The PDK used here is IHP SG13G2 with a modified .lib file: the timing, capacitance and power values were changed, while the .lef, .gds and wire RC files are unchanged. All results below are for the modified .lib, and differ from what the original PDK gives.

**config.mk**
```make
export PLATFORM = ihp-sg13g2
export DESIGN_NAME = clk_div_gen
export DESIGN_NICKNAME = d
export VERILOG_FILES = /design/src/rtl/clk_div_pkg.sv /design/src/rtl/clk_div_ch.sv /design/src/rtl/clk_div_gen.sv
export SDC_FILE = /design/constraint.sdc
export NUM_CORES = 1
export LEC_CHECK = 0
export BUFFER_PORTS_ARGS = -buffer_cell sg13g2_buf_2
export CORE_AREA = 20 20 151 154
export CTS_CLUSTER_SIZE = 5
export DETAILED_ROUTE_END_ITERATION = 16
export DIE_AREA = 0 0 171 174
export LIB_FILES = /design/modified/sg13g2_stdcell_typ_1p20V_25C.lib
export PLACE_DENSITY_LB_ADDON = 0.1
export SKIP_CTS_REPAIR_TIMING = 1
export SLEW_MARGIN = 15
export SYNTH_ARGS = -nofsm -noshare
export SYNTH_HDL_FRONTEND = slang
export SYNTH_SLANG_ARGS = --single-unit
```
**constraint.sdc**
```tcl
create_clock -name clk -period 1.7 [get_ports clk]
set_input_delay 0.34 -clock clk [delete_from_list [all_inputs] [get_ports clk]]
set_output_delay 0.34 -clock clk [all_outputs]
set_load 0.03 [all_outputs]
```
**src/rtl/clk_div_pkg.sv**
```systemverilog
// Shared constants and per-channel state type for the clk_div_gen divider.
// Optional strobe outputs are enabled by defining CLK_DIV_STROBE_EN.
package clk_div_pkg;

    localparam int CLK_DIV_CNT_W        = 16;
    localparam int CLK_DIV_DEFAULT_HALF = 750;

    typedef struct packed {
        logic [CLK_DIV_CNT_W-1:0] cnt;
        logic [CLK_DIV_CNT_W-1:0] act;
        logic [CLK_DIV_CNT_W-1:0] shd;
        logic                     pend;
        logic                     clk_out;
    } clk_div_ch_state_t;

endpackage

```
**src/rtl/clk_div_ch.sv**
```systemverilog
// One divider channel: half-period counter, shadow/apply of new half-periods, strobes.
// rise_stb/fall_stb exist only when CLK_DIV_STROBE_EN is defined.
module clk_div_ch
    import clk_div_pkg::*;
#(
    parameter int CNT_W        = CLK_DIV_CNT_W,
    parameter int DEFAULT_HALF = CLK_DIV_DEFAULT_HALF
) (
    input  logic             clk,
    input  logic             rst_n,
    input  logic             en,
    input  logic             sync,
    input  logic             load,
    input  logic [CNT_W-1:0] load_half,
    output logic             pend,
    output logic             clk_out
`ifdef CLK_DIV_STROBE_EN
    ,
    output logic             rise_stb,
    output logic             fall_stb
`endif
);

    logic [CNT_W-1:0] cnt;
    logic [CNT_W-1:0] act;
    logic [CNT_W-1:0] shd;
    logic             terminal;
    logic             clk_nxt;

    assign terminal = (cnt == act - 1'b1);

    always_comb begin
        clk_nxt = clk_out;
        if (!en || sync) begin
            clk_nxt = 1'b0;
        end else if (terminal) begin
            clk_nxt = ~clk_out;
        end
    end

    // New half-periods only take effect at the end of a full period (falling toggle),
    // so every period keeps 50 % duty; idle channels or sync apply them immediately.
    always_ff @(posedge clk or negedge rst_n) begin
        if (!rst_n) begin
            cnt     <= '0;
            act     <= CNT_W'(DEFAULT_HALF);
            shd     <= CNT_W'(DEFAULT_HALF);
            pend    <= 1'b0;
            clk_out <= 1'b0;
        end else begin
            clk_out <= clk_nxt;
            if (!en || sync || terminal) begin
                cnt <= '0;
            end else begin
                cnt <= cnt + 1'b1;
            end
            if (en && sync) begin
                if (load) begin
                    act  <= load_half;
                    shd  <= load_half;
                    pend <= 1'b0;
                end else if (pend) begin
                    act  <= shd;
                    pend <= 1'b0;
                end
            end else begin
                if (pend && (!en || (terminal && clk_out))) begin
                    act  <= shd;
                    pend <= 1'b0;
                end
                if (load) begin
                    shd  <= load_half;
                    pend <= 1'b1;
                end
            end
        end
    end

`ifdef CLK_DIV_STROBE_EN
    always_ff @(posedge clk or negedge rst_n) begin
        if (!rst_n) begin
            rise_stb <= 1'b0;
            fall_stb <= 1'b0;
        end else begin
            rise_stb <= clk_nxt & ~clk_out;
            fall_stb <= ~clk_nxt & clk_out;
        end
    end
`endif

endmodule

```
**src/rtl/clk_div_gen.sv**
```systemverilog
// Multi-channel programmable 50 %-duty clock divider with cfg port and common sync.
// Define CLK_DIV_STROBE_EN to add the rise_stb/fall_stb outputs.
module clk_div_gen
    import clk_div_pkg::*;
#(
    parameter  int CHANNELS     = 2,
    parameter  int CNT_W        = CLK_DIV_CNT_W,
    parameter  int DEFAULT_HALF = CLK_DIV_DEFAULT_HALF,
    localparam int CH_W         = (CHANNELS > 1) ? $clog2(CHANNELS) : 1
) (
    input  logic                clk,
    input  logic                rst_n,
    input  logic [CHANNELS-1:0] ch_en,
    input  logic                sync,
    input  logic                cfg_valid,
    output logic                cfg_ready,
    input  logic [CH_W-1:0]     cfg_ch,
    input  logic [CNT_W-1:0]    cfg_half,
    output logic [CHANNELS-1:0] clk_out
`ifdef CLK_DIV_STROBE_EN
    ,
    output logic [CHANNELS-1:0] rise_stb,
    output logic [CHANNELS-1:0] fall_stb
`endif
);

    logic [CHANNELS-1:0]  pend;
    logic [2**CH_W-1:0]   pend_ext;
    logic [CNT_W-1:0]     half_eff;
    logic                 xfer;

    // Unused channel addresses read as never-pending, so they are accepted and dropped.
    always_comb begin
        pend_ext                 = '0;
        pend_ext[CHANNELS-1:0]   = pend;
    end

    assign cfg_ready = ~pend_ext[cfg_ch];
    assign xfer      = cfg_valid && cfg_ready;
    assign half_eff  = (cfg_half == '0) ? CNT_W'(1) : cfg_half;

    for (genvar i = 0; i < CHANNELS; i++) begin : g_ch
        clk_div_ch #(
            .CNT_W        (CNT_W),
            .DEFAULT_HALF (DEFAULT_HALF)
        ) u_ch (
            .clk       (clk),
            .rst_n     (rst_n),
            .en        (ch_en[i]),
            .sync      (sync),
            .load      (xfer && (cfg_ch == CH_W'(i))),
            .load_half (half_eff),
            .pend      (pend[i]),
            .clk_out   (clk_out[i])
`ifdef CLK_DIV_STROBE_EN
            ,
            .rise_stb  (rise_stb[i]),
            .fall_stb  (fall_stb[i])
`endif
        );
    end

endmodule
```
**ihp-sg13g2_excerpts/config.mk**
```make
# Excerpt of ihp-sg13g2/config.mk
# A value set with ?= is a default, which the design's own settings replace.
export DONT_USE_CELLS += \
sg13g2_lgcp_1 \
sg13g2_sighold \
sg13g2_slgcp_1 \
sg13g2_dfrbp_2
export IO_PLACER_V ?= Metal2
export IO_PLACER_H ?= Metal3
export CORE_MARGIN ?= 17.5
export PLACE_DENSITY ?= 0.65
export MIN_ROUTING_LAYER    ?= Metal2
export MAX_ROUTING_LAYER    ?= Metal5
```
**ihp-sg13g2_excerpts/tech.lef**
```lef
# Excerpt of ihp-sg13g2/lef/sg13g2_tech.lef
LAYER Metal1
  TYPE ROUTING ;
  DIRECTION HORIZONTAL ;
  PITCH 0.42 ;
  WIDTH 0.16 ;
END Metal1
LAYER Metal2
  TYPE ROUTING ;
  DIRECTION VERTICAL ;
  PITCH 0.48 ;
  WIDTH 0.20 ;
END Metal2
LAYER Metal3
  TYPE ROUTING ;
  DIRECTION HORIZONTAL ;
  PITCH 0.42 ;
  WIDTH 0.20 ;
END Metal3
LAYER Metal4
  TYPE ROUTING ;
  DIRECTION VERTICAL ;
  PITCH 0.48 ;
  WIDTH 0.20 ;
END Metal4
LAYER Metal5
  TYPE ROUTING ;
  DIRECTION HORIZONTAL ;
  PITCH 0.42 ;
  WIDTH 0.20 ;
END Metal5
# Excerpt of ihp-sg13g2/lef/sg13g2_stdcell.lef
SITE CoreSite
  CLASS CORE ;
  SIZE 0.48 BY 3.78 ;
END CoreSite
```
**ihp-sg13g2_excerpts/setRC.tcl**
```tcl
# Excerpt of ihp-sg13g2/setRC.tcl
# kohm/um and pF/um, for estimates until the routed wires are extracted.
set_layer_rc -layer Metal2 -resistance 2.53519E-03 -capacitance 1.69121E-04
set_layer_rc -layer Metal3 -resistance 1.54329E-03 -capacitance 1.82832E-04
set_layer_rc -layer Metal4 -resistance 6.31424E-04 -capacitance 1.66454E-04
set_layer_rc -layer Metal5 -resistance 6.84051E-04 -capacitance 8.57431E-05
set_wire_rc -signal -resistance 2.07259E-03 -capacitance 1.73072E-04
set_wire_rc -clock -resistance 2.48603E-03 -capacitance 1.44812E-04
```
**ihp-sg13g2_excerpts/modified/cells.lib**
```liberty
/* Modified .lib (not the original IHP SG13G2 values) */
/* Excerpt of the modified library that the flow read. Cells: for some kinds of gate, the type with
   the most total area after synthesis of run 1. It also covers part of the worst setup path after
   layout of run 1. Delay tables are given for some arcs of that path, cut to the rows and columns
   near its slews and loads. Of an arc's conditions, only those that set its delay on the path are
   kept. The other tables are samples, cut to their first index points. Everything else is left out.
   */
/* /design/modified/sg13g2_stdcell_typ_1p20V_25C.lib (modified) */
library (sg13g2_stdcell_typ_1p20V_25C) {
  delay_model : table_lookup;
  capacitive_load_unit (1,pf);
  leakage_power_unit : "1pW";
  time_unit : "1ns";
  voltage_unit : "1V";
  input_threshold_pct_fall : 50;
  input_threshold_pct_rise : 50;
  nom_voltage : 1.2;
  output_threshold_pct_fall : 50;
  output_threshold_pct_rise : 50;
  slew_lower_threshold_pct_fall : 20;
  slew_lower_threshold_pct_rise : 20;
  slew_upper_threshold_pct_fall : 80;
  slew_upper_threshold_pct_rise : 80;
  power_lut_template (POWER_7x7ds1) {
    variable_1 : input_transition_time;
    variable_2 : total_output_net_capacitance;
  }
  lu_table_template (TIMING_DELAY_7x7ds1) {
    variable_1 : input_net_transition;
    variable_2 : total_output_net_capacitance;
  }
  power_lut_template (passive_POWER_7x1ds1) {
    variable_1 : input_transition_time;
  }
  cell (sg13g2_a21oi_1) {
    area : 9.072;
    cell_leakage_power : 95.0159;
    pin (Y) {
      direction : "output";
      function : "!((A1*A2)+B1)";
      max_capacitance : 0.3;
      timing () {
        related_pin : "A1";
        timing_sense : negative_unate;
        timing_type : combinational;
        cell_rise (TIMING_DELAY_7x7ds1) {
          index_1 ("0.0186, 0.0966");
          index_2 ("0.001, 0.0234, 0.039");
          values ( \
            "0.0337753, 0.128666, 0.19349", \
            "0.0523064, 0.152037, 0.217166" \
          );
        }
      }
    }
    pin (A1) {
      direction : "input";
      capacitance : 0.00400851;
    }
    pin (A2) {
      direction : "input";
      capacitance : 0.00405582;
    }
    pin (B1) {
      direction : "input";
      capacitance : 0.00382813;
    }
  }
  cell (sg13g2_and2_1) {
    area : 9.072;
    cell_leakage_power : 107.336;
    pin (X) {
      direction : "output";
      function : "(A*B)";
      max_capacitance : 0.3;
      timing () {
        related_pin : "A";
        timing_sense : positive_unate;
        timing_type : combinational;
        cell_rise (TIMING_DELAY_7x7ds1) {
          index_1 ("0.0186, 0.0966, 0.174");
          index_2 ("0.001, 0.0234, 0.039");
          values ( \
            "0.0643086, 0.13103, 0.173421", \
            "0.0955326, 0.163198, 0.205516", \
            "0.116023, 0.184489, 0.227027" \
          );
        }
      }
    }
    pin (A) {
      direction : "input";
      capacitance : 0.00269511;
    }
    pin (B) {
      direction : "input";
      capacitance : 0.00268829;
    }
  }
  cell (sg13g2_buf_1) {
    area : 7.2576;
    cell_leakage_power : 102.595;
    pin (X) {
      direction : "output";
      function : "A";
      max_capacitance : 0.3;
      timing () {
        related_pin : "A";
        timing_sense : positive_unate;
        timing_type : combinational;
        cell_rise (TIMING_DELAY_7x7ds1) {
          index_1 ("0.174, 0.3294, 0.6408, 1.263");
          index_2 ("0.001, 0.0234");
          values ( \
            "0.0819925, 0.134915", \
            "0.104997, 0.160136", \
            "0.135924, 0.196716", \
            "0.177561, 0.248986" \
          );
        }
      }
    }
    pin (A) {
      direction : "input";
      capacitance : 0.00219549;
    }
  }
  cell (sg13g2_dfrbpq_1) {
    area : 48.9888;
    cell_leakage_power : 847.457;
    pin (Q) {
      direction : "output";
      function : "IQ";
      max_capacitance : 0.3;
      timing () {
        related_pin : "CLK";
        timing_sense : non_unate;
        timing_type : rising_edge;
        cell_fall (TIMING_DELAY_7x7ds1) {
          index_1 ("0.0186, 0.0966, 0.174");
          index_2 ("0.001, 0.0234");
          values ( \
            "0.115714, 0.156838", \
            "0.143921, 0.18514", \
            "0.162883, 0.20408" \
          );
        }
      }
    }
    pin (CLK) {
      direction : "input";
      capacitance : 0.00268659;
      internal_power () {
        rise_power (passive_POWER_7x1ds1) {
          index_1 ("0.0186, 0.0966, 0.174");
          values ( \
            "0.0163493, 0.0157775, 0.0158166" \
          );
        }
      }
    }
    pin (D) {
      direction : "input";
      capacitance : 0.00137703;
    }
    pin (RESET_B) {
      direction : "input";
      capacitance : 0.00493406;
    }
    ff (IQ,IQN) {
      clear : "RESET_B'";
      clocked_on : "CLK";
      next_state : "D";
    }
  }
  cell (sg13g2_inv_1) {
    area : 5.4432;
    cell_leakage_power : 85.6844;
    pin (Y) {
      direction : "output";
      function : "!(A)";
      max_capacitance : 0.3;
      timing () {
        related_pin : "A";
        timing_sense : negative_unate;
        timing_type : combinational;
        cell_rise (TIMING_DELAY_7x7ds1) {
          index_1 ("0.0186, 0.0966, 0.174");
          index_2 ("0.001, 0.0234");
          values ( \
            "0.0191252, 0.0789541", \
            "0.0370451, 0.118462", \
            "0.0459971, 0.149758" \
          );
        }
      }
    }
    pin (A) {
      direction : "input";
      capacitance : 0.00321154;
    }
  }
  cell (sg13g2_mux2_1) {
    area : 18.144;
    cell_leakage_power : 214.315;
    pin (X) {
      direction : "output";
      function : "(!S*A0)+(S*A1)";
      max_capacitance : 0.3;
      timing () {
        related_pin : "S";
        timing_sense : negative_unate;
        timing_type : combinational;
        when : "(A0 * !A1)";
        cell_fall (TIMING_DELAY_7x7ds1) {
          index_1 ("0.0186, 0.0966");
          index_2 ("0.001, 0.0234");
          values ( \
            "0.133063, 0.196497", \
            "0.165112, 0.228477" \
          );
        }
      }
      internal_power () {
        related_pin : "S";
        rise_power (POWER_7x7ds1) {
          index_1 ("0.0186, 0.0966, 0.174");
          index_2 ("0.001, 0.0234, 0.039");
          values ( \
            "0.00971214, 0.0101194, 0.0101488", \
            "0.00961441, 0.010001, 0.0100635", \
            "0.00958103, 0.00989186, 0.00995777" \
          );
        }
      }
    }
    pin (A0) {
      direction : "input";
      capacitance : 0.00333666;
    }
    pin (A1) {
      direction : "input";
      capacitance : 0.00346153;
    }
    pin (S) {
      direction : "input";
      capacitance : 0.00606037;
    }
  }
  cell (sg13g2_nand2_1) {
    area : 7.2576;
    cell_leakage_power : 137.305;
    pin (Y) {
      direction : "output";
      function : "!(A*B)";
      max_capacitance : 0.3;
    }
    pin (A) {
      direction : "input";
      capacitance : 0.00297251;
    }
    pin (B) {
      direction : "input";
      capacitance : 0.00306746;
    }
  }
  cell (sg13g2_nand4_1) {
    area : 10.8864;
    pin (Y) {
      direction : "output";
      function : "!(A*B*C*D)";
      max_capacitance : 0.3;
      timing () {
        related_pin : "C";
        timing_sense : negative_unate;
        timing_type : combinational;
        cell_fall (TIMING_DELAY_7x7ds1) {
          index_1 ("0.174, 0.3294, 0.6408");
          index_2 ("0.001, 0.0234, 0.039");
          values ( \
            "0.0834788, 0.212956, 0.297016", \
            "0.101481, 0.244794, 0.331538", \
            "0.125694, 0.299071, 0.393455" \
          );
        }
      }
    }
    pin (A) {
      direction : "input";
      capacitance : 0.00295716;
    }
    pin (B) {
      direction : "input";
      capacitance : 0.00310065;
    }
    pin (C) {
      direction : "input";
      capacitance : 0.00311994;
    }
    pin (D) {
      direction : "input";
      capacitance : 0.00308932;
    }
  }
  cell (sg13g2_nor2_1) {
    area : 7.2576;
    cell_leakage_power : 64.6803;
    pin (Y) {
      direction : "output";
      function : "!(A+B)";
      max_capacitance : 0.3;
    }
    pin (A) {
      direction : "input";
      capacitance : 0.00349678;
    }
    pin (B) {
      direction : "input";
      capacitance : 0.00335692;
    }
  }
  cell (sg13g2_nor4_1) {
    area : 10.8864;
    pin (Y) {
      direction : "output";
      function : "!(A+B+C+D)";
      max_capacitance : 0.3;
      timing () {
        related_pin : "B";
        timing_sense : negative_unate;
        timing_type : combinational;
        cell_rise (TIMING_DELAY_7x7ds1) {
          index_1 ("0.0966, 0.174");
          index_2 ("0.001, 0.0234");
          values ( \
            "0.0925038, 0.274793", \
            "0.103901, 0.289075" \
          );
        }
      }
    }
    pin (A) {
      direction : "input";
      capacitance : 0.00343476;
    }
    pin (B) {
      direction : "input";
      capacitance : 0.00345345;
    }
    pin (C) {
      direction : "input";
      capacitance : 0.00341818;
    }
    pin (D) {
      direction : "input";
      capacitance : 0.00325748;
    }
  }
  cell (sg13g2_o21ai_1) {
    area : 9.072;
    cell_leakage_power : 136.771;
    pin (Y) {
      direction : "output";
      function : "!((A1+A2)*B1)";
      max_capacitance : 0.3;
      timing () {
        related_pin : "B1";
        timing_sense : negative_unate;
        timing_type : combinational;
        when : "(!A1 * A2)";
        cell_rise (TIMING_DELAY_7x7ds1) {
          index_1 ("0.0186, 0.0966");
          index_2 ("0.0234, 0.039, 0.0648");
          values ( \
            "0.095554, 0.143659, 0.223106", \
            "0.135476, 0.184627, 0.264253" \
          );
        }
      }
    }
    pin (A1) {
      direction : "input";
      capacitance : 0.00354013;
    }
    pin (A2) {
      direction : "input";
      capacitance : 0.00350763;
    }
    pin (B1) {
      direction : "input";
      capacitance : 0.00337011;
    }
  }
  cell (sg13g2_or4_1) {
    area : 14.5152;
    cell_leakage_power : 120.386;
    pin (X) {
      direction : "output";
      function : "(A+B+C+D)";
      max_capacitance : 0.3;
      timing () {
        related_pin : "A";
        timing_sense : positive_unate;
        timing_type : combinational;
        cell_fall (TIMING_DELAY_7x7ds1) {
          index_1 ("0.0186, 0.0966, 0.174");
          index_2 ("0.001, 0.0234, 0.039");
          values ( \
            "0.128564, 0.188571, 0.216905", \
            "0.146632, 0.206625, 0.235454", \
            "0.159665, 0.22009, 0.248677" \
          );
        }
      }
    }
    pin (A) {
      direction : "input";
      capacitance : 0.00251021;
    }
    pin (B) {
      direction : "input";
      capacitance : 0.00242224;
    }
    pin (C) {
      direction : "input";
      capacitance : 0.00239046;
    }
    pin (D) {
      direction : "input";
      capacitance : 0.00231082;
    }
  }
  cell (sg13g2_xor2_1) {
    area : 14.5152;
    cell_leakage_power : 251.351;
    pin (X) {
      direction : "output";
      function : "(A^B)";
      max_capacitance : 0.3;
      timing () {
        related_pin : "A";
        timing_sense : non_unate;
        timing_type : combinational;
        cell_rise (TIMING_DELAY_7x7ds1) {
          index_1 ("0.0186, 0.0966, 0.174");
          index_2 ("0.001, 0.0234");
          values ( \
            "0.0446319, 0.144907", \
            "0.0663781, 0.170063", \
            "0.079686, 0.191239" \
          );
        }
      }
      internal_power () {
        related_pin : "B";
        rise_power (POWER_7x7ds1) {
          index_1 ("0.0186, 0.0966");
          index_2 ("0.001, 0.0234");
          values ( \
            "0.0124682, 0.0117335", \
            "0.0112455, 0.0111481" \
          );
        }
      }
    }
    pin (A) {
      direction : "input";
      capacitance : 0.0075263;
    }
    pin (B) {
      direction : "input";
      capacitance : 0.00672765;
    }
  }
}
```
(results with the modified .lib)
## Word-level counts from Yosys, hierarchy flattened

Cells that the tools add are included.

| operators by class | value |
|---|---|
| add/subtract/negate cells | 4 |
| order comparisons | 1 |
| equal/unequal tests | 4 |
| mux-type cells | 23 |
| bitwise gates (word level) | 4 |
| reduce and logical (&&, ||, !) cells | 26 |

Operators by type and width:

| cell | count |
|---|---|
| $mux 16 | 11 |
| $add 16x1->16 const B | 2 |
| $eq 16x16->1 | 2 |
| $sub 16x1->16 const B | 2 |
| $logic_not 16->1 | 1 |
| $mux 1 | 12 |
| $logic_and 1x1->1 | 9 |
| $reduce_bool 2->1 | 4 |
| $logic_or 1x1->1 | 6 |
| $ne 3x1->1 const B | 2 |
| $reduce_bool 3->1 | 2 |
| $not 1->1 | 4 |
| $reduce_and 2->1 | 2 |
| $logic_not 1->1 | 2 |
| $lt 1x2->1 const B | 1 |

| storage, ports and cells | value |
|---|---|
| register bits | 100 |
| bits of input ports | 23 |
| output and inout port bits | 3 |
| word-level logic and storage cells | 72 |

## Longest topological paths before layout

Gate-level depths: netlist of run 1.

| logic depth | value |
|---|---|
| word-level depth | 8 |
| gate-level depth with buffers | 12 |
| depth with buffers taken out | 8 |

## Cells and area by module

A second synthesis of run 1 with hierarchy kept.

| unflattened totals | value |
|---|---|
| cells, all modules | 538 |
| area, all modules | 10033.6 um^2 |

By module, submodules not included:

| module | times used | cells an instance | area each (um^2) | sequential area each (um^2) |
|---|---|---|---|---|
| clk_div_ch | 2 | 263 | 4951.5 | 2449.4 |
| clk_div_gen | 1 | 12 | 130.6 | 0.0 |

## Least setup slack after synthesis of run 1

No wires, ideal clock.

| path | value |
|---|---|
| kind | register to register |
| from | reg g_ch[1].u_ch.act[0] |
| to | reg g_ch[1].u_ch.act[10] |
| library setup time | 91 ps |
| arrival time | 1271 ps |
| data required time | 1609 ps |
| setup slack | 338 ps |
| stages on the path, launching flop included | 12 |
| buffers on the path | 3 |
| clock period less this slack | 1362 ps |
| path through | dfrbpq_1 > nand2b_2 > buf_8 > nor4_2 > mux2_1 > mux2_1 > a21oi_1 > nor4_2 > o21ai_1 > buf_4 > buf_16 > mux2_1 |

| between the ends | value |
|---|---|
| word-level cells in the longest chain between the ends | 7 |

Ends and longest elaborated chain:

| element | line | text |
|---|---|---|
| start: declaration | clk_div_ch.sv:25 | `logic [CNT_W-1:0] act;` |
| start signal: assignment | clk_div_ch.sv:46 | `act <= CNT_W'(DEFAULT_HALF);` |
| start signal: assignment | clk_div_ch.sv:59 | `act <= load_half;` |
| $sub 16x1->16 | clk_div_ch.sv:30 | `assign terminal = (cnt == act - 1'b1);` |
| $eq 16x16->1 | clk_div_ch.sv:30 |  |
| $logic_and 1x1->1 | clk_div_ch.sv:67 | `if (pend && (!en \|\| (terminal && clk_out))) begin` |
| $logic_or 1x1->1 | clk_div_ch.sv:67 |  |
| $logic_and 1x1->1 | clk_div_ch.sv:67 |  |
| $reduce_bool 2->1 (no line) | -- |  |
| $reduce_and 2->1 (no line) | -- |  |

No other way between the ends.
A chain may end at the register's enable or synchronous reset.

## Worst setup path after layout of run 1

| path | value |
|---|---|
| from | reg g_ch[0].u_ch.act[0] |
| to | reg g_ch[0].u_ch.act[10] |

| between the ends | value |
|---|---|
| word-level cells in the longest chain between the ends | 7 |

Ends and longest elaborated chain:

| element | line |
|---|---|
| start: declaration | clk_div_ch.sv:25 |
| start signal: assignment | clk_div_ch.sv:46 |
| start signal: assignment | clk_div_ch.sv:59 |
| $sub 16x1->16 | clk_div_ch.sv:30 |
| $eq 16x16->1 | clk_div_ch.sv:30 |
| $logic_and 1x1->1 | clk_div_ch.sv:67 |
| $logic_or 1x1->1 | clk_div_ch.sv:67 |
| $logic_and 1x1->1 | clk_div_ch.sv:67 |
| $reduce_bool 2->1 (no line) | -- |
| $reduce_and 2->1 (no line) | -- |

No other way between the ends.

## Cells and area after synthesis of run 1, for the excerpt's cell types

Instances and area:

| library cell | count | area of all instances (um^2) |
|---|---|---|
| dfrbpq_1 | 100 | 4898.9 |
| mux2_1 | 71 | 1288.2 |
| xor2_1 | 30 | 435.5 |
| nor2_1 | 52 | 377.4 |
| nand2_1 | 48 | 348.4 |
| o21ai_1 | 33 | 299.4 |
| buf_1 | 33 | 239.5 |
| a21oi_1 | 16 | 145.2 |
| nor4_1 | 13 | 141.5 |
| nand4_1 | 11 | 119.8 |
| and2_1 | 13 | 117.9 |
| inv_1 | 17 | 92.5 |
| or4_1 | 5 | 72.6 |
| types not in the excerpt (21) | 142 | 1699.9 |
| total | 584 | 10276.6 |

## Worst setup path after layout of run 1, arc by arc

With extracted wires. A load is pins plus wire; the timer also models wire resistance, so a delay can differ from the table's value at that load.

| launch | value |
|---|---|
| kind | register to register |
| clock arrival at the launching flip-flop | 0.2569 ns |

Arcs:

| library cell | pins | edge in and out | input wire delay (ns) | input transition (ns) | fanout | load capacitance (pF) | cell delay (ns) | output arrival (ns) |
|---|---|---|---|---|---|---|---|---|
| dfrbpq_1 | CLK -> Q | rise -> fall | 0.0000 | 0.0277 | 5 | 0.0215 | 0.1564 | 0.4133 |
| nand3b_1 | A_N -> Y | fall -> fall | 0.0004 | 0.0553 | 4 | 0.0186 | 0.1352 | 0.5489 |
| nor4_1 | B -> Y | fall -> rise | 0.0004 | 0.1195 | 4 | 0.0193 | 0.2456 | 0.7949 |
| nand4_1 | C -> Y | rise -> fall | 0.0003 | 0.2508 | 1 | 0.0046 | 0.1146 | 0.9098 |
| nand3_1 | C -> Y | fall -> rise | 0.0000 | 0.0723 | 1 | 0.0063 | 0.0473 | 0.9572 |
| o21ai_1 | B1 -> Y | rise -> fall | 0.0001 | 0.0364 | 2 | 0.0092 | 0.0657 | 1.0230 |
| or4_1 | A -> X | fall -> fall | 0.0001 | 0.0648 | 1 | 0.0048 | 0.1493 | 1.1724 |
| o21ai_1 | B1 -> Y | fall -> rise | 0.0000 | 0.0321 | 7 | 0.0554 | 0.2009 | 1.3733 |
| buf_1 | A -> X | rise -> rise | 0.0006 | 0.5157 | 3 | 0.0213 | 0.1763 | 1.5502 |
| mux2_1 | S -> X | rise -> fall | 0.0002 | 0.0798 | 1 | 0.0034 | 0.1649 | 1.7153 |

| at the end point | value |
|---|---|
| arrival time | 1.7153 ns |
| data required time | 1.8682 ns |
| setup slack | 0.1529 ns |

(results with the modified .lib)
==> impl_results.md, run 1 <==
* Largest stage delay on the critical path at between 0.2 and 0.3 ns
* Dpl ws at around 0.10 ns
* Slowest-stage cell, CP: nor4_1
* Power density cells at between 800 and 900 nW/µm²
* Final WS setup at roughly 0.15 ns
* CTS clock-pin slew for the worst setup and hold paths at ~0.030 ns
* Worst vdd ir at about 0.0073 V
* WHS at between 0.2 and 0.25 ns
* R2R cell count at 9
* Power Total at around 9 mW
* Die span in y at between 150 and 200 µm
* Net count, final at between 600 and 700
* Die area at between 20000 and 30000 µm²
* Synth Flop Type: dfrbpq_1
* Slew HR at 0.794
* Setup violators final at 0
* Yosys warnings at 1
* Cell count of the worst hold path at 2
* Antenna-violating nets left at 0
* Row cnt at 34
* Core Box Area at 16800 µm²
* CP startpoint kind: flop
* Placed wire-length estimate at roughly 12000 µm
* Outcome: finished with violations
* Mapped Nets at 607
* Initial core utilization at 0.612
* Vias per cell at approximately 6.5
* Element type at the critical path end: flop
* Top-area cell type share of the netlist area at 0.477
* Layout fillers at around 800
* Placed Cells incl. Taps at 603
* Final WL at roughly 16000 µm
* Setup_tns at 0 ns
* CTS H-Tree Depth at 4
* Detailed-route DRC error count at 0
* Synth Area per Inst at ~18 µm²
* Share of post-route cells with drive strength above 1 at 0.0978
* RSZ-0062 raised after global routing: no
* F_max at 0.646 GHz
* Area contributors post-synth: dfrbpq_1, mux2_1, xor2_1, nor2_1, xnor2_1
* WP data required at approximately 1.9 ns
* Diode count at 0
* Max_cap viols at 0
* Final min period at 1.55 ns
* Die Wd at 171 µm
* Max-fanout violation count at 1
* Area delta synth->final at 5.91%
* Placer Congestion at 0.500
* TritonRoute pass-1 iters at 4
* Crit path DAT at 1.72 ns
* Kind of critical path: flop to flop
* Leakage at between 600 and 700 nW
* Clock Sinks at 100
* Most frequent cells in the layout: dfrbpq_1, mux2_1, nor2_1
* Overflow after GRT at 0
* Mapped Area at around 10000 µm²
* Worst hold path class: flop to flop
* Gr usage total at 0.0729
* Initial antenna violation count at 0
* Most common cell after layout, fill and taps aside: dfrbpq_1
* Failing checks: fanout limit
* Yosys top cell by area: dfrbpq_1
* Crit path max fanout at 7
* Via count at slightly above 4000
* #FFs+latches synth at 100
* Largest net degree at the start of global routing at 17
* Worst-Margin Slew at between 0.5 and 0.6 ns
* 1st-iter DRT viols at about 200
* Max-slew violations at 0
* I/O pin count at 26
* CTS Buffer Depth at 2
* Routed len/inst at 24.7 µm
* Cts bufs inserted at 17
* Root Buffer: buf_4
* Post-Layout Cell Count at around 630
* Final Hold Viols at 0
* Global-route wire length before repair at 25500 µm
* Vias in the first global route at approximately 4300
* Final period utilization at 0.910
* Clock skew at 0.00317 ns
* PortBufs at 25
* Syn Inst Count at ~580
* Clk Latency, worst-skew pair at around 0.26 ns
* Sequential element share of the synthesized area at 0.477
* CTS tree: built
* Worst path cell trace: nand3b_1 > nor4_1 > nand4_1 > nand3_1 > o21ai_1 > or4_1 > o21ai_1 > buf_1 > mux2_1
* Crit-path most repeated cell: o21ai_1
* Synth cell types at 34
* N_taps at 0
[cell usage after synthesis, drive strengths merged, types with 5 or more instances]
cell type and count:
or4 5, nand2 49, or2 5, nor3 23, and2 13, a21oi 16, buf 50, inv 17
nand4 11, nand2b 12, xor2 30, nor2b 9, and4 5, nand3b 7, nor4 15, nand3 17
o21ai 33, nor2 52, dfrbpq 100, xnor2 26, mux2 71
[flip-flops by register name (all words and copies together) (netlist names)]
signal / count
g_ch.u_ch.act: 32
g_ch.u_ch.shd: 32
g_ch.u_ch.clk_out: 2
g_ch.u_ch.pend: 2
g_ch.u_ch.cnt: 32
[kinds of logic (layout without fill, tap and decap cells)]
| logic type | count (synthesis) | count (layout) | share of synthesized area |
|---|---|---|---|
| AOI/OAI and AO/OA | 60 | 60 | 0.0567 |
| xor gates and xnor gates | 56 | 56 | 0.0791 |
| buffers and inverters | 67 | 117 | 0.0567 |
| DFF | 100 | 100 | 0.477 |
| muxes | 72 | 72 | 0.129 |
| and+or+nand+nor | 229 | 229 | 0.202 |
[layout make-up]
type,count,area (µm²),share of cell area
timing repair buffer,71,597,0.0548
inverter,17,92.5,0.00850
clock buffer,29,501,0.0460
sequential,100,4900,0.450
multi-input combinational,417,4800,0.441
[layer usage]
metal   GRT usage  routed length (µm)  share of wire
Metal5          0                  39         0.0025
Metal2      0.167                7810           0.50
Metal3      0.128                7610           0.49
Metal4          0                 203          0.013
[worst max-delay path, delay by kind of cell, from the launching register on]
kind | cells | cell delay (ns)
multiplexers | 1 | 0.16
buffers and inverters | 1 | 0.18
flip-flops | 1 | 0.16
AO/OA/AOI/OAI | 2 | 0.27
AND/OR/NAND/NOR | 5 | 0.70
[where the power goes]
part | internal [mW] | switching [mW] | total, mW
Clock | 1.24 | 0.578 | 1.82
Sequential | 5.56 | 0.316 | 5.88
Combinational | 0.713 | 0.489 | 1.20
[stage by stage]
| stage | utilization | cell area (µm²) |
|---|---|---|
| after floorplan | - | 10300 |
| after global placement | 0.617 | 10400 |
| after detailed placement | 0.617 | 10400 |
| after CTS | 0.647 | 10900 |
| after global routing | 0.649 | 10900 |
| final | 0.649 | 10900 |
[final timing paths]
check | from | to | slack, ns
hold reg to reg | g_ch[0].u_ch.shd[7] | g_ch[0].u_ch.shd[7] | 0.21
hold / removal | g_ch[0].u_ch.shd[7] | g_ch[0].u_ch.shd[7] | 0.21
setup / recovery | g_ch[0].u_ch.act[0] | g_ch[0].u_ch.act[10] | 0.15
setup reg to reg | g_ch[0].u_ch.act[0] | g_ch[0].u_ch.act[10] | 0.15
min in group asynchronous | rst_n | g_ch[0].u_ch.cnt[1] | 0.26
max in group asynchronous | rst_n | g_ch[0].u_ch.shd[14] | 1.05
No activity file was read; power rests on OpenSTA's default activity.
==> run 2, diff against run 1 <==
--- a/config.mk
+++ b/config.mk
@@ -6,14 +6,15 @@
 export NUM_CORES = 1
 export LEC_CHECK = 0
 export BUFFER_PORTS_ARGS = -buffer_cell sg13g2_buf_2
-export CORE_AREA = 20 20 151 154
+export CORE_AREA = 20 20 150 153
 export CTS_CLUSTER_SIZE = 5
 export DETAILED_ROUTE_END_ITERATION = 16
-export DIE_AREA = 0 0 171 174
+export DIE_AREA = 0 0 170 173
 export LIB_FILES = /design/modified/sg13g2_stdcell_typ_1p20V_25C.lib
 export PLACE_DENSITY_LB_ADDON = 0.1
 export SKIP_CTS_REPAIR_TIMING = 1
 export SLEW_MARGIN = 15
 export SYNTH_ARGS = -nofsm -noshare
 export SYNTH_HDL_FRONTEND = slang
+export SYNTH_HIERARCHICAL = 1
 export SYNTH_SLANG_ARGS = --single-unit
(results with the modified .lib)
==> run 2 against run 1 <==
Effect of this change:
- the run still ends with fanout limit unresolved
- sequential share of layout area grew 0.25 points
- critical path depth is the same
- non-clock buffer count shrank 1
- utilization grew 0.12 points
- largest cell class unchanged
- clock-buffer cell count is the same
- critical endpoint is now g_ch[1].u_ch/act[6]
==> impl_results.md, run 2 <==
* Most common cell after layout, fill and taps aside: dfrbpq_1 (unchanged)
* DR WL Metal4 at 193 µm (was 203 µm)
* Top Layer Used: Metal4 (was Metal5)
* Net count, final at 628 (was 647)
* Placed wire-length estimate at 12100 µm (was 12000 µm)
* Placer Congestion at 0.501 (was 0.500)
* Registers with the most flip-flops: g_ch.u_ch/act x32, g_ch.u_ch/cnt x32, g_ch.u_ch/shd x32 (was g_ch.u_ch.act x32, g_ch.u_ch.cnt x32, g_ch.u_ch.shd x32)
* Final period utilization at 0.877 (was 0.910)
* CTS tree: built (unchanged)
* Placed Cells incl. Taps at 586 (was 603)
* Hold Path Sink: g_ch[1].u_ch/shd[2] (was g_ch[0].u_ch.shd[7])
* Kind of critical path: flop to flop (unchanged)
* Routed len/inst at 25.5 µm (was 24.7 µm)
* Worst hold path class: flop to flop (unchanged)
* Die Wd at 170 µm (was 171 µm)
* Gr usage total at 0.0760 (was 0.0729)
* Commonest cells in the netlist: dfrbpq_1, mux2_1, nor2_1 (unchanged)
* Crit path DAT at 1.66 ns (was 1.72 ns)
* RR Startpoint: g_ch[1].u_ch/cnt[3] (was g_ch[0].u_ch.act[0])
* CTS clock-pin slew for the worst setup and hold paths at 0.03 ns (about the same)
* Finished Cell Area at 10800 µm² (was 10900 µm²)
* Cell area after placement at 10300 µm² (was 10400 µm²)
* Top-area cell type share of the netlist area at 0.488 (was 0.477)
* Die span in y at 173 µm (was 174 µm)
* Final min period at 1.49 ns (was 1.55 ns)
* Die area at 29400 µm² (was 29800 µm²)
* Core Box Area at 16700 µm² (was 16800 µm²)
* Mapped Area at 10000 µm² (was 10300 µm²)
* Max-slew violations at 0 (unchanged)
* Initial antenna violation count at 0 (unchanged)
* Antenna-violating nets left at 0 (unchanged)
* Final WL at 15700 µm (about the same)
* Diode count at 0 (unchanged)
* CP startpoint kind: flop (unchanged)
* WP data required at 1.87 ns (about the same)
* Worst vdd ir at 0.00734 V (was 0.00725 V)
* Post-Layout Cell Count at 615 (was 634)
* Sequential element share of the synthesized area at 0.488 (was 0.477)
* Most common cell in the netlist: dfrbpq_1 (unchanged)
* #FFs+latches synth at 100 (unchanged)
* CTS H-Tree Depth at 4 (unchanged)
* Global-route wire length before repair at 26200 µm (was 25500 µm)
* Yosys warnings at 5 (was 1)
* R2R Setup Slk at 0.21 ns (was 0.15 ns)
* Power Total at 9.07 mW (was 8.90 mW)
* R2r endpoint: g_ch[1].u_ch/act[6] (was g_ch[0].u_ch.act[10])
* Power density cells at 838 nW/µm² (was 818 nW/µm²)
* Overflow after GRT at 0 (unchanged)
* Crit path max fanout at 8 (was 7)
* Root Buffer: buf_4 (unchanged)
* Final WS setup at 0.209 ns (was 0.153 ns)
* Clk Latency, worst-skew pair at 0.26 ns (about the same)
* Final Hold Viols at 0 (unchanged)
* Worst Hold Launch: g_ch[1].u_ch/shd[2] (was g_ch[0].u_ch.shd[7])
* R2R cell count at 9 (unchanged)
* Clock skew at 0.00399 ns (was 0.00317 ns)
* Synth Flop Type: dfrbpq_1 (unchanged)
* Synth Area per Inst at 18.6 µm² (was 17.6 µm²)
* Most frequent cells in the layout: dfrbpq_1, mux2_1, nor2_1 (unchanged)
* Syn Inst Count at 538 (was 584)
* Metal2 WL at 7720 µm (was 7810 µm)
* Initial core utilization at 0.602 (was 0.612)
* Yosys top cell by area: dfrbpq_1 (unchanged)
* Leakage at 630 nW (was 644 nW)
* Setup_tns at 0 ns (unchanged)
* Max_cap viols at 0 (unchanged)
* Mapped Nets at 561 (was 607)
* Failing checks: fanout limit (unchanged)
* Slew HR at 0.926 (was 0.794)
* Area delta synth->final at 7.88% (was 5.91%)
* Via count at 3913 (was 4093)
* Max-fanout violation count at 1 (unchanged)
* Clock Sinks at 100 (unchanged)
* N_taps at 0 (unchanged)
* Cts bufs inserted at 17 (unchanged)
* Row cnt at 34 (unchanged)
* Routed wl Metal3 at 7750 µm (was 7610 µm)
* Largest net degree at the start of global routing at 17 (unchanged)
* Synth cell types at 33 (was 34)
* RSZ-0062 raised after global routing: no (unchanged)
* Area contributors post-synth: dfrbpq_1, mux2_1, xor2_1, nor2_1, xnor2_1 (unchanged)
* Cell count of the worst hold path at 2 (unchanged)
* CTS Buffer Depth at 2 (unchanged)
* I/O pin count at 26 (unchanged)
* Vias per cell at 6.36 (was 6.46)
* Element type at the critical path end: flop (unchanged)
* TritonRoute pass-1 iters at 4 (unchanged)
* 1st-iter DRT viols at 148 (was 196)
* F_max at 0.671 GHz (was 0.646 GHz)
* PortBufs at 25 (unchanged)
* Outcome: finished with violations (unchanged)
* Vias in the first global route at 4203 (was 4285)
* Share of post-route cells with drive strength above 1 at 0.135 (was 0.0978)
* Detailed-route DRC error count at 0 (unchanged)
* Dpl ws at 0.166 ns (was 0.104 ns)
* Setup violators final at 0 (unchanged)
* Worst-Margin Slew at 0.185 ns (was 0.516 ns)
[run 2: cell count changes after synthesis, sizes merged, moves of 8 or more]
cell and change:
mux2 +9, nor3 -8, nand2 -15, nor2b +9, a21oi +9, buf -28
[run 2: how the worst max path moves through the flow]
stage	startpoint	to	slack, ns	depth (start not counted)
final	g_ch[1].u_ch/cnt[3]	g_ch[1].u_ch/act[6]	0.21	9
after CTS	g_ch[1].u_ch/act[3]	g_ch[1].u_ch/act[6]	0.21	9
after global placement	cfg_ch	g_ch[1].u_ch/act[3]	0.22	12
after detailed placement	cfg_ch	g_ch[1].u_ch/act[6]	0.17	12
after global routing	g_ch[1].u_ch/act[3]	g_ch[1].u_ch/act[1]	0.12	9
after floorplan	cfg_ch	g_ch[1].u_ch/act[7]	0.31	13
[run 2: report_power, final]
part	switching, mW	internal [mW]
clock	0.580	1.24
sequential	0.309	5.55
combinational	0.575	0.810
total	1.46	7.60
[run 2: cell families after synthesis]
kind of cell / count (synthesis) / share of synthesized area
AO/OA/AOI/OAI: 63 / 0.0613
XOR/XNOR: 60 / 0.0868
buffers and inverters: 36 / 0.0347
flip-flops: 100 / 0.488
multiplexers: 80 / 0.147
AND/OR/NAND/NOR: 199 / 0.182
[run 2: critical path, cell delays in order (launching register included)]
cell,delay [ns]
dfrbpq_1,0.16
xor2_1,0.12
mux2_1,0.18
mux2_1,0.15
nor4_2,0.11
nand4_1,0.09
o21ai_1,0.09
buf_1,0.16
buf_2,0.16
mux2_1,0.17
[run 2: routing by layer]
| metal | global-route usage | up-vias |
|---|---|---|
| Metal1 | - | 2080 |
| Metal2 | 0.172 | 1788 |
| Metal3 | 0.135 | 45 |
| Metal4 | 0.000457 | 0 |
| Metal5 | 0 | - |
[run 2: area by class of cell]
cell class                 count  area (µm²)
fill                         794        5830
sequential                   100        4900
multi-input combinational    402        4790
timing repair buffer          70         562
clock buffer                  29         501
inverter                      14        76.2
[run 2: through the flow]
stage               hold WS [ns]  utilization
floorplan                  0.206            -
global placement           0.214        0.620
detailed placement         0.215        0.620
CTS                        0.206        0.650
global route               0.204        0.650
finish                     0.222        0.650
